==> src/rtl/led_pwm.sv <==
// rtl/led_pwm.sv - 8-channel memory-mapped LED PWM controller with double-buffered duty
module led_pwm #(
    parameter logic [7:0] RESET_PRESCALER = 8'd0
) (
    input  logic        clk,
    input  logic        reset,
    input  logic [31:0] address_in,
    input  logic        sel_in,
    input  logic        read_in,
    output logic [31:0] read_value_out,
    input  logic [3:0]  write_mask_in,
    input  logic [31:0] write_value_in,
    output logic        ready_out,
    output logic [7:0]  leds_out
);

    localparam logic [1:0] REG_CTRL    = 2'd0;
    localparam logic [1:0] REG_DUTY_LO = 2'd1;
    localparam logic [1:0] REG_DUTY_HI = 2'd2;
    localparam logic [1:0] REG_STATUS  = 2'd3;

    logic        enable;
    logic [7:0]  presc;
    logic [7:0]  pcnt;
    logic [7:0]  cnt;
    logic        wrap;
    // Channel i duty lives in bits [8*i+7:8*i]; low word is DUTY_LO, high word DUTY_HI.
    logic [63:0] shadow;
    logic [63:0] active;

    logic [1:0]  reg_sel;
    logic        tick;
    logic        wrap_tick;
    logic        wrap_clear;
    logic        unused_inputs;

    assign reg_sel    = address_in[3:2];
    // The >= (not ==) makes a prescaler shrink below pcnt tick at once instead of running through 255.
    assign tick       = enable && (pcnt >= presc);
    assign wrap_tick  = tick && (cnt == 8'hff);
    assign wrap_clear = sel_in && (reg_sel == REG_STATUS) && write_mask_in[1] && write_value_in[8];
    assign ready_out  = sel_in;

    // Reads have no side effects, so the strobe and undecoded address bits are not needed.
    assign unused_inputs = ^{read_in, address_in[31:4], address_in[1:0]};

    // CTRL register: enable and prescaler reload, each byte lane written independently
    always_ff @(posedge clk or negedge reset) begin
        if (!reset) begin
            enable <= 1'b0;
            presc  <= RESET_PRESCALER;
        end else if (sel_in && (reg_sel == REG_CTRL)) begin
            if (write_mask_in[0]) enable <= write_value_in[0];
            if (write_mask_in[1]) presc  <= write_value_in[15:8];
        end
    end

    // Bus-visible shadow duty values, one byte lane per channel
    always_ff @(posedge clk or negedge reset) begin
        if (!reset) begin
            shadow <= '0;
        end else if (sel_in) begin
            for (int b = 0; b < 4; b++) begin
                if (write_mask_in[b] && (reg_sel == REG_DUTY_LO))
                    shadow[8*b +: 8] <= write_value_in[8*b +: 8];
                if (write_mask_in[b] && (reg_sel == REG_DUTY_HI))
                    shadow[32 + 8*b +: 8] <= write_value_in[8*b +: 8];
            end
        end
    end

    // Compare duty: tracks shadow while disabled, otherwise reloads only at the period wrap
    always_ff @(posedge clk or negedge reset) begin
        if (!reset) begin
            active <= '0;
        end else if (!enable || wrap_tick) begin
            active <= shadow;
        end
    end

    // Prescaler and period counters, held at zero while disabled
    always_ff @(posedge clk or negedge reset) begin
        if (!reset) begin
            pcnt <= '0;
            cnt  <= '0;
        end else if (!enable) begin
            pcnt <= '0;
            cnt  <= '0;
        end else if (tick) begin
            pcnt <= '0;
            cnt  <= cnt + 8'd1;
        end else begin
            pcnt <= pcnt + 8'd1;
        end
    end

    // Sticky wrap flag; a set on the wrap tick beats a simultaneous write-1-to-clear
    always_ff @(posedge clk or negedge reset) begin
        if (!reset) begin
            wrap <= 1'b0;
        end else if (wrap_tick) begin
            wrap <= 1'b1;
        end else if (wrap_clear) begin
            wrap <= 1'b0;
        end
    end

    // Registered PWM compare against the pre-edge counter and active duty
    always_ff @(posedge clk or negedge reset) begin
        if (!reset) begin
            leds_out <= '0;
        end else if (!enable) begin
            leds_out <= '0;
        end else begin
            for (int i = 0; i < 8; i++) begin
                leds_out[i] <= (cnt < active[8*i +: 8]);
            end
        end
    end

    // Single-cycle read mux; drives zero when not selected so the bus can OR slaves
    always_comb begin
        read_value_out = '0;
        if (sel_in) begin
            case (reg_sel)
                REG_CTRL:    read_value_out = {16'h0000, presc, 7'h00, enable};
                REG_DUTY_LO: read_value_out = shadow[31:0];
                REG_DUTY_HI: read_value_out = shadow[63:32];
                default:     read_value_out = {23'h000000, wrap, leds_out};
            endcase
        end
    end

endmodule
==> config.mk <==
export PLATFORM = asap7
export DESIGN_NAME = led_pwm
export DESIGN_NICKNAME = d
export VERILOG_FILES = /design/src/rtl/led_pwm.sv
export SDC_FILE = /design/constraint.sdc
export NUM_CORES = 1
export LEC_CHECK = 0
export BUFFER_PORTS_ARGS = -buffer_cell BUFx4_ASAP7_75t_R
export CORE_UTILIZATION = 40
export CORNER = TC
export DETAILED_ROUTE_END_ITERATION = 10
export PLACE_DENSITY_LB_ADDON = 0.05
export SLEW_MARGIN = 30
export SYNTH_ARGS = -nofsm -noshare
export SYNTH_HDL_FRONTEND = slang
export SYNTH_SLANG_ARGS = --single-unit
export TNS_END_PERCENT = 30
==> constraint.sdc <==
# times in ps, capacitances in fF
create_clock -name clk -period 390 [get_ports clk]
set_input_delay 39 -clock clk [delete_from_list [all_inputs] [get_ports clk]]
set_output_delay 39 -clock clk [all_outputs]
set_load 5 [all_outputs]
==> reports/qor.yml, run 1 <==
global_route:
  grt.total_usage_pct: 9.45
  grt_max_degree: 62
  first_global_vias: 8300
  grt.overflow.total: 0
  grt_pass1_wl_mm: 4.60
yosys:
  yosysTopAreaCellShare_pct: 48.0
  syn-cell-area_sq_um: 128
  syn_inst: 818
  synth_top_area_cell: "DFFASRHQNx1"
  synthTopCellsByArea: "DFFASRHQNx1, OA211x2, AOI21x1"
  synth_compound_gate_area_share_pct: 28.9
  seq_area_frac_synth_pct: 48.0
  async_flop_share_pct: 100
  yosys_most_used_dff: "DFFASRHQNx1"
  synth_comb_area_leader: "compound AO/OA/AOI/OAI gates"
  synth-xor-area-share_pct: 2.01
  yosys.area_share.adder_pct: 2.46
  syn_avg_cell_area_sq_um: 0.156
  synth_seq_cells: 162
  synth_cell_types: 31
  yosys.area_share.simple_pct: 13.0
  yosys_warnings: 1
floorplanning:
  fp-row-count: 65
  core-area_sq_um: 313
  die_area_sq_um: 395
  dieWidth_um: 19.9
  io_pins: 113
  initial_core_util_pct: 40.9
  die_h_um: 19.9
clock_tree:
  clk_pin_slew_ps: 17
  cts_tree: "done"
  numClockSinks: 162
  cts_buffer_depth: 2
  cts_made_buffers: 17
  postCtsSetupRepairBufs: 0
  clk_latency_ps: 86
  h-tree-depth: 4
  cts_root_buf: "BUFx4"
min_path:
  min_path_type: "in -> async"
power_and_ir_drop:
  powerDensity_nw_per_um2: 10400
  pwr-share-seq_pct: 45.3
  sw_frac_of_total_pct: 34.2
  clockPowerShare_pct: 25.1
  leakage_nw: 109
  peakVddDrop_mv: 3.32
  p_int_mw: 1.06
  p_comb_share_pct: 29.7
  power_mw: 1.61
  power_switching_uw: 549
route:
  routed_wire_length_per_instance_um: 2.38
  viasPerCell: 7.27
  wl_m4_um: 183
  num_vias: 9101
  wl_m3_mm: 1.47
  drc: 0
  drt-initial-drc-count: 275
  drt_pass1_iterations: 4
  detail-route-antenna-nets: 0
  wirelength_mm: 2.98
  drt-m2-wl_mm: 1.27
timing:
  slew_headroom_pct: 49.5
  skew_ps: 6.62
  period_share_pct: 92.6
  rsz0062_at_grt: "no"
  max_freq_mhz: 2770
  fin_ws_ps: 28.7
  worstMarginPinSlew_ps: 162
  finalSetupTns_ps: 0
  layout_min_cycle_time_ps: 361
  slew_violations: 0
  finalSetupViolCount: 0
  finalHoldViolCount: 0
place:
  gp_congestion: 0.553
  pre_cts_ws_ps: 30.3
  dp_hpwl_mm: 2.05
  port-buffer-count: 81
run:
  cap_violations: 0
setup_path:
  path_class: "reg -> reg"
  reg2reg_depth: 7
  crit_path_end_kind: "flip-flop"
  worstPathMaxFanout: 33
  start_kind: "flip-flop"
  crit_required_ps: 454
  cp.arrival_ps: 425
cells_and_area:
  num_antenna_cells: 0
  final_nets: 1180
  drive_above_1_share_pct: 38.8
  areaGrowthSynthToFinish_pct: 20.6
outcome:
  status: "completed"
## logic make-up (layout without fill, tap and decap cells)
group	Yosys count	count (layout)
flip-flops	162	162
AO/OA/AOI/OAI	322	322
XOR/XNOR	16	16
buffers and inverters	104	246
other	1	162
adder cells (fa/ha/maj)	24	24
AND/OR/NAND/NOR	189	189
## power groups by stage
stage	clock (mW)	sequential, mW	combinational, mW
2_1_floorplan	0	0.711	0.391
5_1_grt	0.421	0.737	0.502
6_report	0.403	0.727	0.477
3_5_place_dp	0	0.737	0.467
3_3_place_gp	0	0.738	0.464
4_1_cts	0.408	0.728	0.479
## worst max-delay path, stage by stage (launching register included)
cell         delay (ps)
DFFASRHQNx1          61
OR2x2                32
OR3x1                40
OR3x1                43
OR3x1                45
BUFx3                47
OA211x2              49
AOI21x1              13
## metal layers
layer	share of wire [%]	global-route usage, %	vias to the layer above
M7	0	0	-
M6	0	0	0
M5	1.9	1.89	0
M4	6.1	2.19	53
M3	49	18.6	401
M2	43	23.5	5338
M1	-	-	3309
## cells in the final DEF, fill, tap and decap left out, types with 4 or more instances in the layout
| master | instances |
|---|---|
| AND2x2 | 43 |
| AND3x1 | 18 |
| AO21x1 | 83 |
| AO22x1 | 7 |
| AOI211x1 | 7 |
| AOI21x1 | 65 |
| BUFx10 | 16 |
| BUFx2 | 72 |
| BUFx3 | 25 |
| BUFx4 | 82 |
| BUFx6f | 8 |
| DFFASRHQNx1 | 162 |
| INVx1 | 31 |
| INVx4 | 8 |
| MAJx2 | 24 |
| NAND2x1 | 21 |
| NOR2x1 | 85 |
| OA211x2 | 90 |
| OA21x2 | 20 |
| OA222x2 | 4 |
| OA22x2 | 7 |
| OAI21x1 | 10 |
| OAI22x1 | 22 |
| OR2x2 | 12 |
| OR3x1 | 8 |
| TIEHIx1 | 162 |
| XNOR2x2 | 10 |
| XOR2x2 | 6 |
## what timing repair did
item,CTS,global route
endpoints found under the hold margin,134,6
resized for setup,0,0
hold buffers,66,2
## synthesized netlist by cell type (8+ instances only)
cell and n:
DFFASRHQNx1 162, OA211x2 90, NOR2x1 85, AO21x1 83, AOI21x1 65, BUFx2 59, AND2x2 43, INVx1 32
MAJx2 24, OAI22x1 22, NAND2x1 21, OA21x2 20, AND3x1 18, OR2x2 12, OAI21x1 10, XNOR2x2 10
BUFx3 8, OR3x1 8
## registers in the layout, indices dropped and copies added (netlist names)
name,cells
active,64
cnt,8
enable,1
leds_out,8
pcnt,8
presc,8
shadow,64
wrap,1
## final cells by class
cell class / instances / area, sq um
Clock buffer: 21 / 3.66
Clock inverter: 11 / 1.01
Fill cell: 1722 / 159
Inverter: 32 / 1.41
Multi-Input combinational cell: 551 / 59.2
Sequential cell: 162 / 61.4
Tap cell: 130 / 3.79
Tie cell: 162 / 7.09
Timing Repair Buffer: 182 / 16.6
## worst paths after layout
check	from	end	slack [ps]
max	cnt[0]$_DFFE_PN0P_	active[13]$_DFFE_PN0P_	29
min	reset	shadow[44]$_DFFE_PN0P_	12
max reg2reg	cnt[0]$_DFFE_PN0P_	active[13]$_DFFE_PN0P_	29
min reg2reg	wrap$_DFFE_PN0P_	wrap$_DFFE_PN0P_	59
max in group asynchronous	reset	wrap$_DFFE_PN0P_	256
min in group clk	write_value_in[22]	shadow[54]$_DFFE_PN0P_	15
## through the flow
| stage | utilization (%) | hold slack [ps] | std cells | area (sq um) |
|---|---|---|---|---|
| after CTS | 49.3 | 0.186 | 1249 | 154 |
| after floorplan | - | 17.8 | 979 | 135 |
| final | 49.3 | 11.7 | 1251 | 154 |
| after detailed placement | 46.2 | 58.5 | 1151 | 145 |
| after global routing | 49.3 | 8.64 | 1251 | 154 |
| after global placement | 46.2 | 59.2 | 1151 | 145 |
(Power assumes the default switching activity.)
==> run 2, diff against run 1 <==
--- a/config.mk
+++ b/config.mk
@@ -6,6 +6,7 @@
 export NUM_CORES = 1
 export LEC_CHECK = 0
 export BUFFER_PORTS_ARGS = -buffer_cell BUFx4_ASAP7_75t_R
+export CORE_ASPECT_RATIO = 2
 export CORE_UTILIZATION = 40
 export CORNER = TC
 export DETAILED_ROUTE_END_ITERATION = 10
==> run 2 against run 1 <==
  * Clock-buffer cell count is 3 higher
  * Sequential power barely moved
  * Sequential cell count stayed put
  * Clock power up 37%
  * Combinational power is essentially flat
  * Global-route usage increased by 0.18 points
  * Fmax shrank 0.72%
  * Sequential share of layout area down 0.35 points
  * Non-clock buffer count fell by 34
  * Critical path depth stayed put
  * Critical path type unchanged
==> reports/qor.yml, run 2 (same netlist as run 1, synthesis figures left out) <==
outcome:
  status: "completed"
global_route:
  first_global_vias: 8170  # -1.6%
  grt.total_usage_pct: 9.63  # +0.18 points
  grt.overflow.total: 0  # unchanged
  grt_max_degree: 67  # +8.1%
  grt_pass1_wl_mm: 4.68  # +1.8%
cells_and_area:
  areaGrowthSynthToFinish_pct: 21.7
  num_antenna_cells: 0  # unchanged
  final_nets: 1146  # -2.9%
  final_cell_mix: "DFFASRHQNx1, TIEHIx1, OA211x2"
  drive_above_1_share_pct: 36.8  # -2.0 points
  utilization_pct: 49.2  # -0.060 points
  reg_top3: "active: 64 flops, shadow: 64 flops"
route:
  drt-initial-drc-count: 259  # -5.8%
  drc: 0  # unchanged
  routed_wire_length_per_instance_um: 2.43  # +2.0%
  num_vias: 8932  # -1.9%
  detail-route-antenna-nets: 0  # unchanged
  wirelength_mm: 3.09  # +3.7%
  drt_pass1_iterations: 4  # unchanged
  viasPerCell: 7.02  # -3.5%
setup_path:
  start_kind: "flip-flop"
  worstPathMaxFanout: 64  # +94%
  crit_path_end_kind: "flip-flop"
  cp.arrival_ps: 432  # +7 ps
  reg2reg_depth: 7  # unchanged
  crit_required_ps: 458  # +4 ps
  path_class: "reg -> reg"
floorplanning:
  io_pins: 113  # unchanged
  die_area_sq_um: 399  # +1.1%
  die_h_um: 27.3  # +37%
  fp-row-count: 93  # +43%
  initial_core_util_pct: 40.5  # -0.41 points
  dieWidth_um: 14.6  # -26%
  core-area_sq_um: 316  # +1.0%
min_path:
  worstHoldPathCells: 3
  min_path_type: "in -> reg"
timing:
  finalSetupViolCount: 0  # unchanged
  layout_min_cycle_time_ps: 364  # +2.63 ps
  finalHoldViolCount: 0  # unchanged
  max_freq_mhz: 2750  # -0.72%
  slew_headroom_pct: 48.5  # -1.0 points
  finalSetupTns_ps: 0  # unchanged
  skew_ps: 8.02  # +1.40 ps
  worstMarginPinSlew_ps: 165  # +3.21 ps
  period_share_pct: 93.3  # +0.67 points
  slew_violations: 0  # unchanged
  rsz0062_at_grt: "no"
place:
  dp_hpwl_mm: 2.11  # +2.9%
  port-buffer-count: 81  # unchanged
  gp_congestion: 0.556  # +0.61%
power_and_ir_drop:
  powerDensity_nw_per_um2: 11300  # +8.3%
  peakVddDrop_mv: 3.56  # +7.3%
  leakage_nw: 110  # +1.3%
clock_tree:
  clk_latency_ps: 82  # -5 ps
  cts_made_buffers: 17  # unchanged
  cts_resized: 0  # unchanged
  cts_tree: "done"
  clk_pin_slew_ps: 13  # -3 ps
  cts_buffer_depth: 2  # unchanged
  h-tree-depth: 4  # unchanged
  cts_root_buf: "BUFx8"
  numClockSinks: 162  # unchanged
run:
  cap_violations: 0  # unchanged
## run 2: timing repair
item | 4_1_cts | 5_1_grt
hold buffers | 35 | 5
setup buffers | 0 | 0
hold endpoints to repair | 122 | 8
## run 2: worst max-delay path: stages, from the launching register on
cell         delay [ps]
DFFASRHQNx1          75
OA211x2              48
OA22x2               27
MAJx2                27
OA21x2               45
OAI21x1              27
BUFx10               50
AOI21x1              20
## run 2: path summary, 6_finish.rpt
check                                    endpoint  slack [ps]          startpoint
max                        active[40]$_DFFE_PN0P_          26   pcnt[0]$_DFF_PN0_
max reg2reg                active[40]$_DFFE_PN0P_          26   pcnt[0]$_DFF_PN0_
min                        shadow[24]$_DFFE_PN0P_           4  write_value_in[24]
min reg2reg                      wrap$_DFFE_PN0P_          58    wrap$_DFFE_PN0P_
min in group asynchronous  active[33]$_DFFE_PN0P_           9               reset
max in group asynchronous  shadow[21]$_DFFE_PN0P_         268               reset
## run 2: routing by layer
metal  GRT usage (%)  vias to the layer above  wire [um]
M1                 -                     3240          -
M2              20.0                     5322       1110
M3              22.1                      328       1750
M4              2.16                       42        168
M5              2.19                        0         57
M6                 0                        0          0
M7                 0                        -          0
## run 2: through the flow
step / cell area, sq um / std cells / power, mW / hold slack (ps) / setup slack [ps]
final: 156 / 1272 / 1.76 / 4.08 / 26.1
after global routing: 156 / 1272 / 1.81 / 0.380 / 16.7
after CTS: 155 / 1267 / 1.77 / 1.51 / 39.4
after detailed placement: 146 / 1201 / 1.20 / 59.3 / 39.0
after global placement: 146 / 1201 / 1.20 / 58.5 / 38.8
after floorplan: 135 / 979 / 1.10 / 17.8 / 51.7
## run 2: final cells by class
class | instances | area [sq um]
clock buffers | 24 | 6.28
clock inverters | 7 | 0.583
fillers | 1699 | 160
inverters | 32 | 1.41
multi-input cells | 551 | 59.2
flip-flops and latches | 162 | 61.4
well taps | 186 | 5.42
tie cells | 162 | 7.09
repair buffers | 148 | 14.1
## run 2: power by group
part | switching [mW] | internal (mW) | total [mW]
Combinational | 0.221 | 0.252 | 0.474
Sequential | 0.128 | 0.600 | 0.728
Clock | 0.212 | 0.342 | 0.554
Total | 0.560 | 1.19 | 1.76
==> run 3, diff against run 2 <==
--- a/config.mk
+++ b/config.mk
@@ -6,6 +6,8 @@
 export NUM_CORES = 1
 export LEC_CHECK = 0
 export BUFFER_PORTS_ARGS = -buffer_cell BUFx4_ASAP7_75t_R
+export CELL_PAD_IN_SITES_DETAIL_PLACEMENT = 1
+export CELL_PAD_IN_SITES_GLOBAL_PLACEMENT = 2
 export CORE_ASPECT_RATIO = 2
 export CORE_UTILIZATION = 40
 export CORNER = TC
==> constraint.sdc (replaced) <==
# times in ps, capacitances in fF
create_clock -name clk -period 350 [get_ports clk]
set_input_delay 35 -clock clk [delete_from_list [all_inputs] [get_ports clk]]
set_output_delay 35 -clock clk [all_outputs]
set_load 5 [all_outputs]
==> run 3 against run 2 <==
  * Routed wire length rose by 11%
  * First-iteration DRC count down 0.77%
  * Cell count is 3.3% higher
  * Sequential cell count did not move
  * Sequential share of layout area is 1.1 points lower
  * Largest cell class unchanged
==> reports/qor.yml, run 3 (same netlist as run 1, synthesis figures left out) <==
outcome:
  status: "completed"
floorplanning:
  io_pins: 113  # unchanged
  core-area_sq_um: 316  # unchanged
  die_h_um: 27.3  # unchanged
  fp-row-count: 93  # unchanged
  die_area_sq_um: 399  # unchanged
  initial_core_util_pct: 40.5  # unchanged
  dieWidth_um: 14.6  # unchanged
setup_path:
  worstPathCellList: "OR2x2 > OR3x1 > OR3x1 > OR3x1 > BUFx6f > OA211x2 > AOI21x1"
  critPathSlowestCell: "DFFASRHQNx1"
  path_common_cell: "OR3x1"
  worstPathMaxFanout: 28  # -56%
  slowest_delay_ps: 61  # -14 ps
  crit_required_ps: 406  # -52 ps
  start_kind: "flip-flop"
  reg2reg_slack_ps: 6  # -20 ps
  cp.arrival_ps: 400  # -32 ps
  path_class: "reg -> reg"
  crit_path_end_kind: "flip-flop"
timing:
  whs_ps: 2.84  # -1.24 ps
  finalHoldViolCount: 0  # unchanged
  slew_violations: 0  # unchanged
  layout_min_cycle_time_ps: 344  # -19.9 ps
  max_freq_mhz: 2910  # +5.8%
  worstMarginPinSlew_ps: 174  # +9.16 ps
  finalSetupTns_ps: 0  # unchanged
  rsz0062_at_grt: "no"
  slew_headroom_pct: 45.7  # -2.9 points
  period_share_pct: 98.3  # +5.0 points
  skew_ps: 8.49  # +0.467 ps
  finalSetupViolCount: 0  # unchanged
clock_tree:
  cts_tree: "done"
  cts_resized: 0  # unchanged
  numClockSinks: 162  # unchanged
  h-tree-depth: 4  # unchanged
  cts_made_buffers: 17  # unchanged
  postCtsSetupRepairBufs: 0  # unchanged
  clk_pin_slew_ps: 14  # about the same
  cts_buffer_depth: 2  # unchanged
  clk_latency_ps: 83  # about the same
  cts_root_buf: "BUFx8"
global_route:
  grt.overflow.total: 0  # unchanged
  grt.total_usage_pct: 10.7  # +1.1 points
  grt_max_degree: 57  # -15%
  first_global_vias: 8792  # +7.6%
  grt_pass1_wl_mm: 5.15  # +10%
cells_and_area:
  drive_above_1_share_pct: 39.2  # +2.4 points
  final_cell_mix: "DFFASRHQNx1, TIEHIx1, OA211x2"
  multi_input_area_sq_um: 59.2  # unchanged
  areaGrowthSynthToFinish_pct: 25.3
  ff_latch_area_sq_um: 61.4  # unchanged
  fin_area_sq_um: 160  # +2.9%
  reg_top3: "active: 64 flops, shadow: 64 flops"
  num_antenna_cells: 0  # unchanged
  fill_cells: 2071  # +22%
  utilization_pct: 50.7  # +1.4 points
  final_nets: 1187  # +3.6%
route:
  detail-route-antenna-nets: 0  # unchanged
  num_vias: 9220  # +3.2%
  wl_m4_um: 164  # -2.4%
  routed_wire_length_per_instance_um: 2.61  # +7.8%
  drt_pass1_iterations: 4  # unchanged
  wl_m3_mm: 2.04  # +17%
  viasPerCell: 7.02  # about the same
  drc: 0  # unchanged
  drt-m2-wl_mm: 1.16  # +4.9%
  drt-initial-drc-count: 257  # -0.77%
  wirelength_mm: 3.43  # +11%
min_path:
  min_path_type: "in -> reg"
power_and_ir_drop:
  sw_frac_of_total_pct: 33.8  # +1.8 points
  leakage_nw: 115  # +4.4%
  clockPowerShare_pct: 31.9  # +0.3 points
  powerDensity_nw_per_um2: 12500  # +11%
  p_int_mw: 1.33  # +11%
  peakVddDrop_mv: 3.87  # +8.6%
  pwr-share-seq_pct: 40.8  # -0.7 points
  power_switching_uw: 676  # +21%
  p_comb_share_pct: 27.2  # +0.2 points
run:
  cap_violations: 0  # unchanged
place:
  placed_area_sq_um: 147  # +1.1%
  dp_hpwl_mm: 2.45  # +16%
  port-buffer-count: 81  # unchanged
  gp_congestion: 0.553  # -0.58%
==> run 3: through the flow <==
step	setup WS (ps)	power, mW	std cells
after CTS	16.0	2.01	1312
after floorplan	11.7	1.23	979
after detailed placement	14.2	1.36	1218
after global placement	16.2	1.36	1218
after global routing	1.27	2.06	1314
final	5.96	2.00	1314
==> run 3: final timing paths <==
kind | start | endpoint | depth (start not counted)
min in group asynchronous | reset | shadow[48]$_DFFE_PN0P_ | 4
min | write_value_in[27] | shadow[27]$_DFFE_PN0P_ | 3
max | cnt[1]$_DFFE_PN0P_ | active[22]$_DFFE_PN0P_ | 7
max in group asynchronous | reset | active[49]$_DFFE_PN0P_ | 4
max reg2reg | cnt[1]$_DFFE_PN0P_ | active[22]$_DFFE_PN0P_ | 7
min reg2reg | wrap$_DFFE_PN0P_ | wrap$_DFFE_PN0P_ | 1
==> run 3: metal layers <==
| layer | GRT usage (%) | part of all wire [%] |
|---|---|---|
| M5 | 2.45 | 1.8 |
| M2 | 20.5 | 34 |
| M7 | 0 | 0 |
| M3 | 26.3 | 59 |
| M6 | 0 | 0.029 |
| M4 | 2.02 | 4.8 |
==> run 3: power groups by stage <==
stage | sequential [mW] | combinational [mW] | clock [mW]
3_5_place_dp | 0.829 | 0.534 | 0
6_report | 0.818 | 0.546 | 0.640
5_1_grt | 0.828 | 0.572 | 0.664
2_1_floorplan | 0.793 | 0.436 | 0
3_3_place_gp | 0.828 | 0.529 | 0
4_1_cts | 0.820 | 0.548 | 0.647
==> run 3: layout make-up <==
cell class	count	share of cell area [%]
timing repair buffer	189	10.9
tap	186	3.39
tie	162	4.42
sequential	162	38.3
multi-input combinational	551	37.0
clock buffer	19	3.55
clock inverter	13	1.54
inverter	32	0.883
==> run 3: timing repair <==
action,4_1_cts,5_1_grt
setup endpoints to repair,0,0
hold buffers,62,2
endpoints found under the hold margin,107,4
==> run 3: critical path: cells and delay by family (launching register included) <==
family	cells	cell delay (ps)
flops	1	61
buf+inv	1	32
simple gates	4	154
compound gates	2	59
